File: config.mk
export PLATFORM = ihp-sg13g2
export DESIGN_NAME = vga_sync_gen_flat
export DESIGN_NICKNAME = d
export VERILOG_FILES = /design/src/rtl/vga_pkg.sv /design/src/rtl/vga_sync_gen_if.sv /design/src/rtl/vga_pixel_div.sv /design/src/rtl/vga_sync_gen.sv /design/src/flat_wrapper.sv
export SDC_FILE = /design/constraint.sdc
export NUM_CORES = 1
export LEC_CHECK = 0
export ABC_CLOCK_PERIOD_IN_PS = 2250
export BUFFER_PORTS_ARGS = -buffer_cell sg13g2_buf_2
export CAP_MARGIN = 20
export CORE_MARGIN = 22
export CORE_UTILIZATION = 51
export DETAILED_ROUTE_END_ITERATION = 8
export PLACE_DENSITY_LB_ADDON = 0.1
export SETUP_SLACK_MARGIN = 0.15
export SYNTH_ARGS = -nofsm -noshare
export SYNTH_HDL_FRONTEND = slang
export SYNTH_HIERARCHICAL = 1
export SYNTH_SLANG_ARGS = --single-unit
File: constraint.sdc
create_clock -name clock -period 2.25 [get_ports clock]
set_clock_uncertainty 0.1 [all_clocks]
set_input_delay 0.1125 -clock clock [delete_from_list [all_inputs] [get_ports clock]]
set_output_delay 0.1125 -clock clock [all_outputs]
set_load 0.02 [all_outputs]
File: src/rtl/vga_pkg.sv
// Shared VGA timing constants, coordinate type and screen bounds used by the sync
// generator and the object renderers.
package vga_pkg;

  localparam int COORD_W     = 10;
  localparam int FRAME_CNT_W = 8;

  localparam int H_ACTIVE = 640;
  localparam int H_FRONT  = 16;
  localparam int H_SYNC   = 96;
  localparam int H_BACK   = 48;
  localparam int V_ACTIVE = 480;
  localparam int V_FRONT  = 10;
  localparam int V_SYNC   = 2;
  localparam int V_BACK   = 33;
  localparam int H_TOTAL  = H_ACTIVE + H_FRONT + H_SYNC + H_BACK;
  localparam int V_TOTAL  = V_ACTIVE + V_FRONT + V_SYNC + V_BACK;

  localparam int CLK_DIV_DEFAULT = 4;

  // Play-field limits for the ball renderer (top-left corner of an 8x8 ball).
  localparam int BALL_SIZE  = 8;
  localparam int BALL_X_MAX = H_ACTIVE - BALL_SIZE;
  localparam int BALL_Y_MAX = V_ACTIVE - BALL_SIZE;

  typedef logic [COORD_W-1:0] coord_t;

  function automatic coord_t coord_inc_wrap(input coord_t v, input coord_t last);
    return (v == last) ? '0 : v + coord_t'(1);
  endfunction

endpackage

File: src/rtl/vga_sync_gen_if.sv
// Pixel-coordinate bus from the VGA sync generator to the renderers.
// Optional frame_count member exists only when VGA_SYNC_FRAME_CNT_EN is defined.
interface vga_sync_gen_if;
  import vga_pkg::*;

  // Broadcast bus with no back-pressure: pixel_tick is the only qualifier and every
  // other member is valid in every clock; renderers cannot stall the scan.
  logic   pixel_tick;
  coord_t pixel_x;
  coord_t pixel_y;
  logic   hsync;
  logic   vsync;
  logic   video_on;
  logic   frame_tick;
`ifdef VGA_SYNC_FRAME_CNT_EN
  logic [FRAME_CNT_W-1:0] frame_count;

  modport master (output pixel_tick, pixel_x, pixel_y, hsync, vsync, video_on,
                  frame_tick, frame_count);
  modport slave  (input  pixel_tick, pixel_x, pixel_y, hsync, vsync, video_on,
                  frame_tick, frame_count);
`else
  modport master (output pixel_tick, pixel_x, pixel_y, hsync, vsync, video_on,
                  frame_tick);
  modport slave  (input  pixel_tick, pixel_x, pixel_y, hsync, vsync, video_on,
                  frame_tick);
`endif

endinterface

File: src/rtl/vga_pixel_div.sv
// Pixel-rate enable: a 0..CLK_DIV-1 counter whose last count is the pixel_tick.
module vga_pixel_div #(
  parameter int CLK_DIV = 4
) (
  input  logic clock,
  input  logic reset,
  output logic pixel_tick_o
);

  localparam logic [3:0] DIV_LAST = 4'(CLK_DIV - 1);

  logic [3:0] div_q;
  logic [3:0] div_d;

  always_comb begin
    div_d = (div_q == DIV_LAST) ? 4'd0 : div_q + 4'd1;
  end

  always_ff @(posedge clock or posedge reset) begin
    if (reset) begin
      div_q <= 4'd0;
    end else begin
      div_q <= div_d;
    end
  end

  // Gated by reset so CLK_DIV=1 still shows a low tick while held in reset.
  assign pixel_tick_o = ~reset & (div_q == DIV_LAST);

endmodule

File: src/rtl/vga_sync_gen.sv
// VGA scan generator: pixel/line counters with registered, skew-free sync, video
// enable and frame tick. Define VGA_SYNC_FRAME_CNT_EN to add the 8-bit frame counter.
module vga_sync_gen
  import vga_pkg::*;
#(
  parameter int H_ACTIVE = vga_pkg::H_ACTIVE,
  parameter int H_FRONT  = vga_pkg::H_FRONT,
  parameter int H_SYNC   = vga_pkg::H_SYNC,
  parameter int H_BACK   = vga_pkg::H_BACK,
  parameter int V_ACTIVE = vga_pkg::V_ACTIVE,
  parameter int V_FRONT  = vga_pkg::V_FRONT,
  parameter int V_SYNC   = vga_pkg::V_SYNC,
  parameter int V_BACK   = vga_pkg::V_BACK,
  parameter int CLK_DIV  = vga_pkg::CLK_DIV_DEFAULT
) (
  input  logic           clock,
  input  logic           reset,
  vga_sync_gen_if.master vga
);

  localparam int H_TOT = H_ACTIVE + H_FRONT + H_SYNC + H_BACK;
  localparam int V_TOT = V_ACTIVE + V_FRONT + V_SYNC + V_BACK;

  localparam coord_t H_LAST   = coord_t'(H_TOT - 1);
  localparam coord_t V_LAST   = coord_t'(V_TOT - 1);
  localparam coord_t H_VIS    = coord_t'(H_ACTIVE);
  localparam coord_t V_VIS    = coord_t'(V_ACTIVE);
  localparam coord_t HS_START = coord_t'(H_ACTIVE + H_FRONT);
  localparam coord_t HS_END   = coord_t'(H_ACTIVE + H_FRONT + H_SYNC);
  localparam coord_t VS_START = coord_t'(V_ACTIVE + V_FRONT);
  localparam coord_t VS_END   = coord_t'(V_ACTIVE + V_FRONT + V_SYNC);

  logic   pixel_tick;
  coord_t x_q, x_d;
  coord_t y_q, y_d;
  logic   hsync_q, hsync_d;
  logic   vsync_q, vsync_d;
  logic   video_on_q, video_on_d;
  logic   frame_tick_q, frame_tick_d;

  vga_pixel_div #(
    .CLK_DIV(CLK_DIV)
  ) u_div (
    .clock        (clock),
    .reset        (reset),
    .pixel_tick_o (pixel_tick)
  );

  // Decodes use the next coordinates so the registered flags line up with x_q/y_q.
  always_comb begin
    x_d = x_q;
    y_d = y_q;
    if (pixel_tick) begin
      x_d = coord_inc_wrap(x_q, H_LAST);
      if (x_q == H_LAST) begin
        y_d = coord_inc_wrap(y_q, V_LAST);
      end
    end
    hsync_d      = !((x_d >= HS_START) && (x_d < HS_END));
    vsync_d      = !((y_d >= VS_START) && (y_d < VS_END));
    video_on_d   = (x_d < H_VIS) && (y_d < V_VIS);
    frame_tick_d = pixel_tick && (x_d == '0) && (y_d == V_VIS);
  end

  always_ff @(posedge clock or posedge reset) begin
    if (reset) begin
      x_q          <= '0;
      y_q          <= '0;
      hsync_q      <= 1'b1;
      vsync_q      <= 1'b1;
      video_on_q   <= 1'b1;
      frame_tick_q <= 1'b0;
    end else begin
      x_q          <= x_d;
      y_q          <= y_d;
      hsync_q      <= hsync_d;
      vsync_q      <= vsync_d;
      video_on_q   <= video_on_d;
      frame_tick_q <= frame_tick_d;
    end
  end

`ifdef VGA_SYNC_FRAME_CNT_EN
  logic [FRAME_CNT_W-1:0] frame_count_q;

  always_ff @(posedge clock or posedge reset) begin
    if (reset) begin
      frame_count_q <= '0;
    end else if (frame_tick_q) begin
      frame_count_q <= frame_count_q + 8'd1;
    end
  end

  assign vga.frame_count = frame_count_q;
`endif

  assign vga.pixel_tick = pixel_tick;
  assign vga.pixel_x    = x_q;
  assign vga.pixel_y    = y_q;
  assign vga.hsync      = hsync_q;
  assign vga.vsync      = vsync_q;
  assign vga.video_on   = video_on_q;
  assign vga.frame_tick = frame_tick_q;

endmodule

File: src/flat_wrapper.sv
// flat-port wrapper written by rule: the top's interface ports become plain ports
module vga_sync_gen_flat import vga_pkg::*;
#(
  parameter int H_ACTIVE = vga_pkg::H_ACTIVE,
  parameter int H_FRONT  = vga_pkg::H_FRONT,
  parameter int H_SYNC   = vga_pkg::H_SYNC,
  parameter int H_BACK   = vga_pkg::H_BACK,
  parameter int V_ACTIVE = vga_pkg::V_ACTIVE,
  parameter int V_FRONT  = vga_pkg::V_FRONT,
  parameter int V_SYNC   = vga_pkg::V_SYNC,
  parameter int V_BACK   = vga_pkg::V_BACK,
  parameter int CLK_DIV  = vga_pkg::CLK_DIV_DEFAULT
)
  (clock, reset, vga_pixel_tick, vga_pixel_x, vga_pixel_y, vga_hsync, vga_vsync, vga_video_on, vga_frame_tick);
  vga_sync_gen_if vga_i ();
  input  logic clock;
  input  logic reset;
  output wire logic [$bits(vga_i.pixel_tick)-1:0] vga_pixel_tick;
  output wire logic [$bits(vga_i.pixel_x)-1:0] vga_pixel_x;
  output wire logic [$bits(vga_i.pixel_y)-1:0] vga_pixel_y;
  output wire logic [$bits(vga_i.hsync)-1:0] vga_hsync;
  output wire logic [$bits(vga_i.vsync)-1:0] vga_vsync;
  output wire logic [$bits(vga_i.video_on)-1:0] vga_video_on;
  output wire logic [$bits(vga_i.frame_tick)-1:0] vga_frame_tick;
  assign vga_pixel_tick = vga_i.pixel_tick;
  assign vga_pixel_x = vga_i.pixel_x;
  assign vga_pixel_y = vga_i.pixel_y;
  assign vga_hsync = vga_i.hsync;
  assign vga_vsync = vga_i.vsync;
  assign vga_video_on = vga_i.video_on;
  assign vga_frame_tick = vga_i.frame_tick;
  vga_sync_gen #(.H_ACTIVE(H_ACTIVE), .H_FRONT(H_FRONT), .H_SYNC(H_SYNC), .H_BACK(H_BACK), .V_ACTIVE(V_ACTIVE), .V_FRONT(V_FRONT), .V_SYNC(V_SYNC), .V_BACK(V_BACK), .CLK_DIV(CLK_DIV)) u_core (.clock(clock), .reset(reset), .vga(vga_i));
endmodule
==> results of run 1 <==
## worst max-delay path, cell delays in order (launching register included)
cell and delay (ns):
dfrbpq_1 0.23, nand2_2 0.07, nor4_1 0.17, nand2_1 0.21, nor2_1 0.30, and3_1 0.22
nand3_1 0.09, a21o_1 0.14, nor4_1 0.14
## repair_timing
item / 4_1_cts / 5_1_grt
endpoints found under the setup margin: 0 / 2
setup buffers: 0 / 2
hold buffers: 0 / 0
## flip-flops by register name (all words and copies together), names as in the netlist
register	cells
u_core/vga.hsync	1
u_core/u_div/div_q	4
u_core/vga.pixel_y	10
u_core/vga.video_on	1
u_core/vga.pixel_x	10
u_core/vga.vsync	1
u_core/vga.frame_tick	1
## cells by family after synthesis
logic type / share of synthesized area [%]
compound gates: 7.41
xor+xnor: 9.42
buf+inv: 3.39
flops: 52.4
mux: 2.08
simple gates: 25.3
## routing by layer
metal / vias up / track usage (%) / share of wire (%)
Metal3: 29 / 7.60 / 43
Metal4: 0 / 0 / 2.2
Metal1: 603 / - / -
Metal2: 537 / 13.0 / 55
Metal5: - / 0 / 0
## layout make-up
type                    count  area [sq um]  area share, %
flip-flops and latches     28          1370           46.5
multi-input cells         106          1160           39.3
repair buffers             35           301           10.2
clock buffers               5          72.6           2.46
inverters                   8          43.5           1.48
## path summary, 6_finish.rpt
| kind | startpoint | endpoint | slack, ns | cells past startpoint |
|---|---|---|---|---|
| setup / recovery | u_core/u_div/div_q[0] | u_core/vga.frame_tick | 0.43 | 8 |
| hold / removal | reset | u_core/vga.video_on | 0.08 | 2 |
| setup reg to reg | u_core/u_div/div_q[0] | u_core/vga.frame_tick | 0.43 | 8 |
| hold reg to reg | u_core/u_div/div_q[1] | u_core/u_div/div_q[1] | 0.20 | 1 |
| max in group asynchronous | reset | u_core/vga.pixel_x[8] | 1.43 | 4 |
| min in group clock | reset | u_core/vga.pixel_x[0] | 0.14 | 4 |
## per-stage QoR
stage | setup WS, ns | utilization (%) | hold slack, ns | power, mW
finish | 0.432 | 60.6 | 0.0816 | 1.02
detailed placement | 0.333 | 58.8 | 0.187 | 0.853
floorplan | 0.161 | - | 0.168 | 0.809
global placement | 0.488 | 58.8 | 0.183 | 0.848
global route | 0.186 | 60.6 | 0.0784 | 1.06
CTS | 0.277 | 60.3 | 0.0773 | 1.03
## cells in the mapped netlist, drive strengths merged
| cell | number |
|---|---|
| dfrbpq | 28 |
| nand2 | 13 |
| nand3 | 13 |
| o21ai | 12 |
| xnor2 | 12 |
| inv | 8 |
| nor2 | 7 |
| xor2 | 5 |
| a21oi | 4 |
| nand4 | 4 |
| nor4 | 4 |
| or3 | 4 |
| a21o | 3 |
| and2 | 3 |
| and3 | 3 |
| buf | 3 |
| mux2 | 3 |
| nand2b | 3 |
| nor2b | 3 |
| or4 | 3 |
| and4 | 2 |
| nor3 | 2 |
| a22oi | 1 |
| nand3b | 1 |
| or2 | 1 |
## power groups by stage
stage	Combinational, mW	Clock, mW	Sequential, mW
2_1_floorplan	0.0355	0	0.774
3_3_place_gp	0.0915	0	0.757
3_5_place_dp	0.0919	0	0.761
4_1_cts	0.0921	0.189	0.751
5_1_grt	0.0978	0.209	0.756
6_report	0.0898	0.181	0.751
==> flow_metrics.py, run 1 <==
metrics = {
    "timing": {
        "fmax_ghz": 0.550,
        "setup_viol": 0,
        "period_share_pct": 80.8,
        "tns_ns": 0,
        "rsz0062_at_grt": "false",
        "slew_headroom_pct": 86.6,
        "fin_crit_ns": 1.82,
        "worst_pin_slew_ns": 0.336,
        "finalHoldViolations": 0,
        "fanout_violations": 0,
        "slew_viol_final": 0,
    },
    "clock_network": {
        "cts_tree": "built",
        "cts_resized": 0,
        "cts_sinks": 28,
        "htree_levels": 2,
        "clk_latency_ns": 0.20,
        "ctsRootBufferMaster": "buf_4",
        "numCtsBuffers": 5,
        "clk_transition_reported_paths_ns": 0.05,
        "cts_buffer_depth": 2,
    },
    "route": {
        "dr.pass1.iters": 4,
        "via_per_inst": 6.42,
        "routed_wl_um": 4590,
        "route.detailed.drc": 0,
        "wl_metal4_um": 102,
        "detail_route.iter0.violations": 69,
        "vias": 1169,
        "wl_metal2_um": 2510,
        "ant_nets": 0,
        "wl_metal3_um": 1980,
        "wl_per_cell_um": 25.2,
    },
    "synthesis": {
        "synth_area_leaders": "dfrbpq_1, xnor2_1, nand3_1, o21ai_1, nand2_1",
        "synth_nets": 147,
        "ys_warn_count": 5,
        "synth_cell_types": 30,
        "syn_inst": 145,
        "synth_top_area_cell": "dfrbpq_1",
        "avgSynthCellArea_sq_um": 18.1,
        "synth-seq-cells": 28,
        "syn_area_sq_mm": 0.00262,
        "synth.top_cell.area_share_pct": 52.4,
        "synth.yosys.seq_area_share_pct": 52.4,
    },
    "finish": {
        "nets": 186,
        "area_delta_synth_final_pct": 12.5,
        "n_antenna_cell": 0,
        "mostFrequentLayoutCells": "dfrbpq_1, buf_2, nand3_1",
        "layout_commonest_cell": "dfrbpq_1",
        "drive_above_1_share_pct": 19.8,
        "final_cell_area_sq_mm": 0.00295,
        "stdcell_count": 182,
        "nFillCells": 256,
    },
    "die": {
        "core_area_sq_mm": 0.00487,
        "die_area_sq_mm": 0.0134,
        "die_w_um": 116,
        "fp-row-count": 18,
        "boundaryPins": 27,
        "taps": 0,
        "start_util_pct": 53.8,
        "die_height_um": 116,
    },
    "global_routing": {
        "grt_pass1_wl_um": 7510,
        "antenna_found_initial": 0,
        "first_global_vias": 1172,
        "grt_overflow": 0,
        "grt.total_usage_pct": 4.98,
        "grt_start_max_net_pins": 9,
    },
    "job": {
        "maxCapViolations": 0,
    },
    "power_and_ir_drop": {
        "power_frac_seq_pct": 73.5,
        "power_density_mw_per_mm2": 347,
        "combPwrFrac_pct": 8.8,
        "p_sw_mw": 0.181,
        "p_sw_share_pct": 17.7,
        "p_leak_nw": 133,
        "internal_power_mw": 0.840,
        "ir_drop_v": 0.00217,
        "pwr-share-clk_pct": 17.7,
    },
    "placed_design": {
        "hpwl_um": 3490,
        "io_buffers": 26,
        "dpl_cell_area_sq_mm": 0.00286,
        "place.gp.congestion": 0.508,
        "placedCellCount": 175,
    },
    "setup_path": {
        "crit_required_ns": 2.20,
        "crit_path_end_kind": "flip-flop",
        "start_kind": "flip-flop",
        "critPathKind": "reg2reg",
        "path_max_fanout": 8,
        "arrival_ns": 1.77,
    },
    "min_path": {
        "hp-class": "in2async",
    },
    "outcome": {
        "outcome": "finished clean",
    },
}
Power figures use the tool's default switching activity.
==> run 2, diff against run 1 <==
ABC_CLOCK_PERIOD_IN_PS = 1500   (was 2250)
CORE_UTILIZATION = 50   (was 51)
clock period = 1.5 ns   (was 2.25 ns; I/O delays follow)
==> run 2 against run 1 <==
  * Critical path depth grew 3
  * Sequential share of layout area shrank 6.7 points
  * Global-route usage grew 0.21 points
  * Critical endpoint is now u_core/vga.video_on
  * Hold slack lost 0.013 ns
  * Largest power group unchanged
  * Fmax grew 24%
  * Cell count grew 25%
  * Sequential power grew 49%
==> flow_metrics.py, run 2 (synthesis gave the netlist of run 1 again) <==
metrics = {
    "outcome": {
        "outcome": "finished clean",
    },
    "timing": {
        "fmax_ghz": 0.684,
        "rsz0062_at_grt": "true",
        "setup_viol": 0,
        "fin_ws_ns": 0.0372,
        "slew_headroom_pct": 91.1,
        "period_share_pct": 97.5,
        "tns_ns": 0,
        "slew_viol_final": 0,
        "fin_crit_ns": 1.46,
        "worst_pin_slew_ns": 0.224,
        "fanout_violations": 0,
        "finalHoldViolations": 0,
    },
    "power_and_ir_drop": {
        "p_leak_nw": 107,
        "power_frac_seq_pct": 70.9,
        "combPwrFrac_pct": 10.0,
        "pwr-share-clk_pct": 19.0,
        "power_density_mw_per_mm2": 454,
        "p_sw_share_pct": 17.9,
        "finalPower_mw": 1.57,
        "internal_power_mw": 1.29,
        "p_sw_mw": 0.282,
        "ir_drop_v": 0.00460,
    },
    "setup_path": {
        "crit_required_ns": 1.47,
        "regToRegEndpoint": "u_core/vga.video_on",
        "start_kind": "flip-flop",
        "critPathKind": "reg2reg",
        "regToRegSetupSlack_ns": 0.04,
        "critPathTopFamily": "simple AND/OR/NAND/NOR gates",
        "crit_path_end_kind": "flip-flop",
        "path_max_fanout": 3,
        "r2r_start": "u_core/u_div/div_q[0]",
        "slowest_stage": "dfrbpq_2",
        "max_stage_delay_ns": 0.20,
        "arrival_ns": 1.43,
        "cp.buffers_inverters": 3,
        "worstPathCellList": "nand2_2 -> nor4_2 -> nand2_2 -> buf_4 -> nor2_2 -> buf_2 -> buf_1 -> o21ai_1 -> mux2_1 -> o21ai_1 -> nand3b_1",
        "r2r_cells": 11,
    },
    "clock_network": {
        "numCtsBuffers": 5,
        "cts_buffer_depth": 2,
        "ctsRootBufferMaster": "buf_4",
        "cts_sinks": 28,
        "clk_transition_reported_paths_ns": 0.05,
        "cts_tree": "built",
        "cts_hold_buf": 0,
        "htree_levels": 2,
        "clk_latency_ns": 0.19,
    },
    "finish": {
        "n_antenna_cell": 0,
        "drive_above_1_share_pct": 26.0,
        "layout_commonest_cell": "buf_1",
        "nFillCells": 260,
        "stdcell_count": 227,
        "area_delta_synth_final_pct": 32.1,
        "nets": 228,
        "final_cell_area_sq_mm": 0.00346,
        "mostFrequentLayoutCells": "buf_1, buf_2, dfrbpq_1",
    },
    "route": {
        "route.detailed.drc": 0,
        "detail_route.iter0.violations": 101,
        "dr.pass1.iters": 4,
        "routed_wl_um": 5100,
        "via_per_inst": 5.71,
        "vias": 1297,
        "ant_nets": 0,
        "wl_per_cell_um": 22.5,
    },
    "placed_design": {
        "placedCellCount": 197,
        "place.gp.congestion": 0.497,
        "dpl_cell_area_sq_mm": 0.00305,
        "dp_slack_ns": -0.0298,
        "hpwl_um": 3760,
        "io_buffers": 26,
    },
    "global_routing": {
        "grt.total_usage_pct": 5.19,
        "grt_pass1_wl_um": 8020,
        "grt_start_max_net_pins": 9,
        "first_global_vias": 1273,
        "grt_overflow": 0,
        "antenna_found_initial": 0,
    },
    "die": {
        "die_area_sq_mm": 0.0135,
        "taps": 0,
        "die_w_um": 116,
        "start_util_pct": 53.5,
        "die_height_um": 116,
        "boundaryPins": 27,
        "fp-row-count": 18,
        "core_area_sq_mm": 0.00490,
    },
    "min_path": {
        "hp-class": "in2async",
    },
    "job": {
        "maxCapViolations": 0,
    },
}
[run 2: layout make-up]
| class | instances | area, sq um | area share (%) |
|---|---|---|---|
| timing repair buffer | 77 | 748 | 21.6 |
| sequential | 28 | 1380 | 39.9 |
| multi-input combinational | 106 | 1200 | 34.6 |
| clock buffer | 8 | 94.3 | 2.73 |
| inverter | 8 | 43.5 | 1.26 |
[run 2: worst max path at each step]
stage | from | endpoint | slack, ns | cells after the start
floorplan | u_core/u_div/div_q[0] | u_core/vga.frame_tick | -0.20 | 8
detailed placement | u_core/u_div/div_q[0] | u_core/vga.frame_tick | -0.03 | 9
CTS | u_core/u_div/div_q[0] | u_core/vga.frame_tick | 0.04 | 9
finish | u_core/u_div/div_q[0] | u_core/vga.video_on | 0.04 | 11
global route | u_core/u_div/div_q[0] | u_core/vga.video_on | -0.07 | 10
global placement | u_core/u_div/div_q[0] | u_core/vga.video_on | 0.02 | 9
[run 2: what timing repair did]
item | 4_1_cts | 5_1_grt
pin swaps | 10 | 5
gates resized for setup | 6 | 16
setup buffers | 20 | 2
endpoints found under the setup margin | 7 | 18
[run 2: layer usage]
metal	wire, um	GRT usage (%)	vias up
Metal3	2170	7.81	29
Metal5	0	0	-
Metal4	99	0	0
Metal2	2830	13.7	574
Metal1	-	-	694
[run 2: stage by stage]
stage | util, % | hold slack [ns]
2_1_floorplan | - | 0.104
3_3_place_gp | 62.2 | 0.191
3_5_place_dp | 62.2 | 0.193
4_1_cts | 67.5 | 0.0678
5_1_grt | 70.6 | 0.0710
6_report | 70.6 | 0.0686
[run 2: worst reg2reg max path: cells and delay by family (launching register included)]
kind            cells  stage delay [ns]
flops               1             0.20
simple gates        5             0.47
mux                 1             0.15
buf+inv             3             0.27
compound gates      2             0.16
[run 2: power groups by stage]
stage | registers [mW] | logic [mW] | clock network (mW)
after floorplan | 1.16 | 0.0532 | 0
after global placement | 1.13 | 0.159 | 0
after detailed placement | 1.13 | 0.158 | 0
after CTS | 1.11 | 0.160 | 0.307
after global routing | 1.12 | 0.172 | 0.332
final | 1.12 | 0.157 | 0.299
==> run 3, diff against run 2 <==
REMOVE_ABC_BUFFERS = 1   (was unset)
TNS_END_PERCENT = 5   (was unset)
==> run 3 against run 2 <==
  * Combinational power increased by 4%
  * Critical endpoint is now u_core/vga.frame_tick
  * Total power decreased by 1.4%
  * Hold slack gained 0.059 ns
  * Setup slack improved by 0.014 ns
==> flow_metrics.py, run 3 (synthesis gave the netlist of run 1 again) <==
metrics = {
    "route": {
        "ant_nets": 0,
        "dr.pass1.iters": 4,
        "route.detailed.drc": 0,
        "vias": 1283,
        "routed_wl_um": 4990,
        "detail_route.iter0.violations": 135,
        "wl_per_cell_um": 22.7,
        "via_per_inst": 5.83,
    },
    "clock_network": {
        "cts_hold_buf": 0,
        "cts_tree": "built",
        "ctsRootBufferMaster": "buf_4",
        "numCtsBuffers": 5,
        "clk_latency_ns": 0.20,
        "cts_sinks": 28,
        "cts_buffer_depth": 2,
        "htree_levels": 2,
        "clk_transition_reported_paths_ns": 0.05,
    },
    "die": {
        "start_util_pct": 53.5,
        "core_area_sq_mm": 0.00490,
        "die_w_um": 116,
        "fp-row-count": 18,
        "taps": 0,
        "die_height_um": 116,
        "boundaryPins": 27,
        "die_area_sq_mm": 0.0135,
    },
    "global_routing": {
        "grt_overflow": 0,
        "antenna_found_initial": 0,
        "grt_pass1_wl_um": 8160,
        "first_global_vias": 1300,
        "grt.total_usage_pct": 5.33,
        "grt_start_max_net_pins": 9,
    },
    "setup_path": {
        "start_kind": "flip-flop",
        "critPathKind": "reg2reg",
        "path_max_fanout": 4,
        "critPathLaunch": "u_core/u_div/div_q[1]",
        "crit_required_ns": 1.45,
        "crit_path_end_kind": "flip-flop",
        "regToRegEndpoint": "u_core/vga.frame_tick",
        "r2r_cells": 10,
        "crit_end": "u_core/vga.frame_tick",
        "arrival_ns": 1.40,
        "r2r_start": "u_core/u_div/div_q[1]",
        "regToRegSetupSlack_ns": 0.05,
    },
    "power_and_ir_drop": {
        "p_sw_mw": 0.281,
        "power_density_mw_per_mm2": 471,
        "power_frac_seq_pct": 72.0,
        "p_sw_share_pct": 18.1,
        "pwr-share-clk_pct": 17.5,
        "ir_drop_v": 0.00372,
        "p_leak_nw": 117,
        "internal_power_mw": 1.27,
        "combPwrFrac_pct": 10.5,
    },
    "timing": {
        "slew_headroom_pct": 89.6,
        "finalHoldViolations": 0,
        "slew_viol_final": 0,
        "setup_viol": 0,
        "whs_ns": 0.128,
        "fin_crit_ns": 1.45,
        "fanout_violations": 0,
        "rsz0062_at_grt": "true",
        "fin_ws_ns": 0.0512,
        "tns_ns": 0,
        "worst_pin_slew_ns": 0.261,
        "period_share_pct": 96.6,
        "fmax_ghz": 0.690,
    },
    "placed_design": {
        "placedCellCount": 201,
        "io_buffers": 26,
        "hpwl_um": 3710,
        "place.gp.congestion": 0.527,
        "dp_slack_ns": -0.0370,
    },
    "finish": {
        "n_antenna_cell": 0,
        "layout_commonest_cell": "buf_1",
        "mostFrequentLayoutCells": "buf_1, buf_2, dfrbpq_1",
        "area_delta_synth_final_pct": 25.6,
        "drive_above_1_share_pct": 21.4,
        "stdcell_count": 220,
        "nets": 224,
    },
    "min_path": {
        "hp-class": "in2reg",
    },
    "job": {
        "maxCapViolations": 0,
    },
    "outcome": {
        "outcome": "finished clean",
    },
}
[run 3: final cells by class]
class / count / area, sq um
multi-input cells: 106 / 1180
flip-flops and latches: 28 / 1370
inverters: 8 / 43.5
fillers: 250 / 1610
repair buffers: 73 / 624
clock buffers: 5 / 72.6
[run 3: critical path, cell delays in order, from the launching register on]
cell and delay [ns]:
dfrbpq_2 0.20, nand2_2 0.06, nor4_2 0.13, nand2_2 0.09
buf_4 0.10, nor2_2 0.09, buf_2 0.11, and2_1 0.10
o21ai_1 0.06, a21o_1 0.11, nor4_1 0.14
[run 3: metrics by stage]
| step | cell area, sq um | total power, mW | util (%) |
|---|---|---|---|
| 2_1_floorplan | 2570 | 1.21 | - |
| 3_3_place_gp | 3060 | 1.28 | 62.4 |
| 3_5_place_dp | 3060 | 1.29 | 62.4 |
| 4_1_cts | 3270 | 1.56 | 66.8 |
| 5_1_grt | 3290 | 1.60 | 67.2 |
| 6_report | 3290 | 1.55 | 67.2 |
[run 3: timing repair]
item / CTS / global route
setup endpoints to repair: 14 / 18
pin swaps: 11 / 4
resized for setup: 7 / 4
setup buffers: 14 / 0
cloned: 0 / 0
[run 3: routing by layer]
metal	share of wire (%)	routed length, um	track usage, %	up-vias
Metal5	0	0	0	-
Metal4	1.6	82	0	0
Metal3	42	2080	7.88	23
Metal2	57	2830	14.2	581
Metal1	-	-	-	679
[run 3: power groups by stage]
stage,sequential (mW),combinational [mW],clock [mW]
2_1_floorplan,1.17,0.0384,0
3_3_place_gp,1.12,0.159,0
3_5_place_dp,1.13,0.160,0
4_1_cts,1.12,0.164,0.281
5_1_grt,1.12,0.176,0.306
6_report,1.12,0.163,0.271
[run 3: how the worst min path moves through the flow]
| stage | endpoint | slack (ns) | from | depth (start not counted) |
|---|---|---|---|---|
| 6_report | u_core/vga.pixel_x[1] | 0.13 | reset | 5 |
| 5_1_grt | u_core/vga.pixel_x[1] | 0.14 | reset | 5 |
| 4_1_cts | u_core/vga.pixel_x[1] | 0.11 | reset | 5 |
| 3_5_place_dp | u_core/vga.pixel_x[3] | 0.18 | u_core/vga.pixel_x[3] | 1 |
| 3_3_place_gp | u_core/vga.pixel_x[2] | 0.19 | u_core/vga.pixel_x[2] | 1 |
| 2_1_floorplan | vga_pixel_tick | 0.14 | reset | 1 |
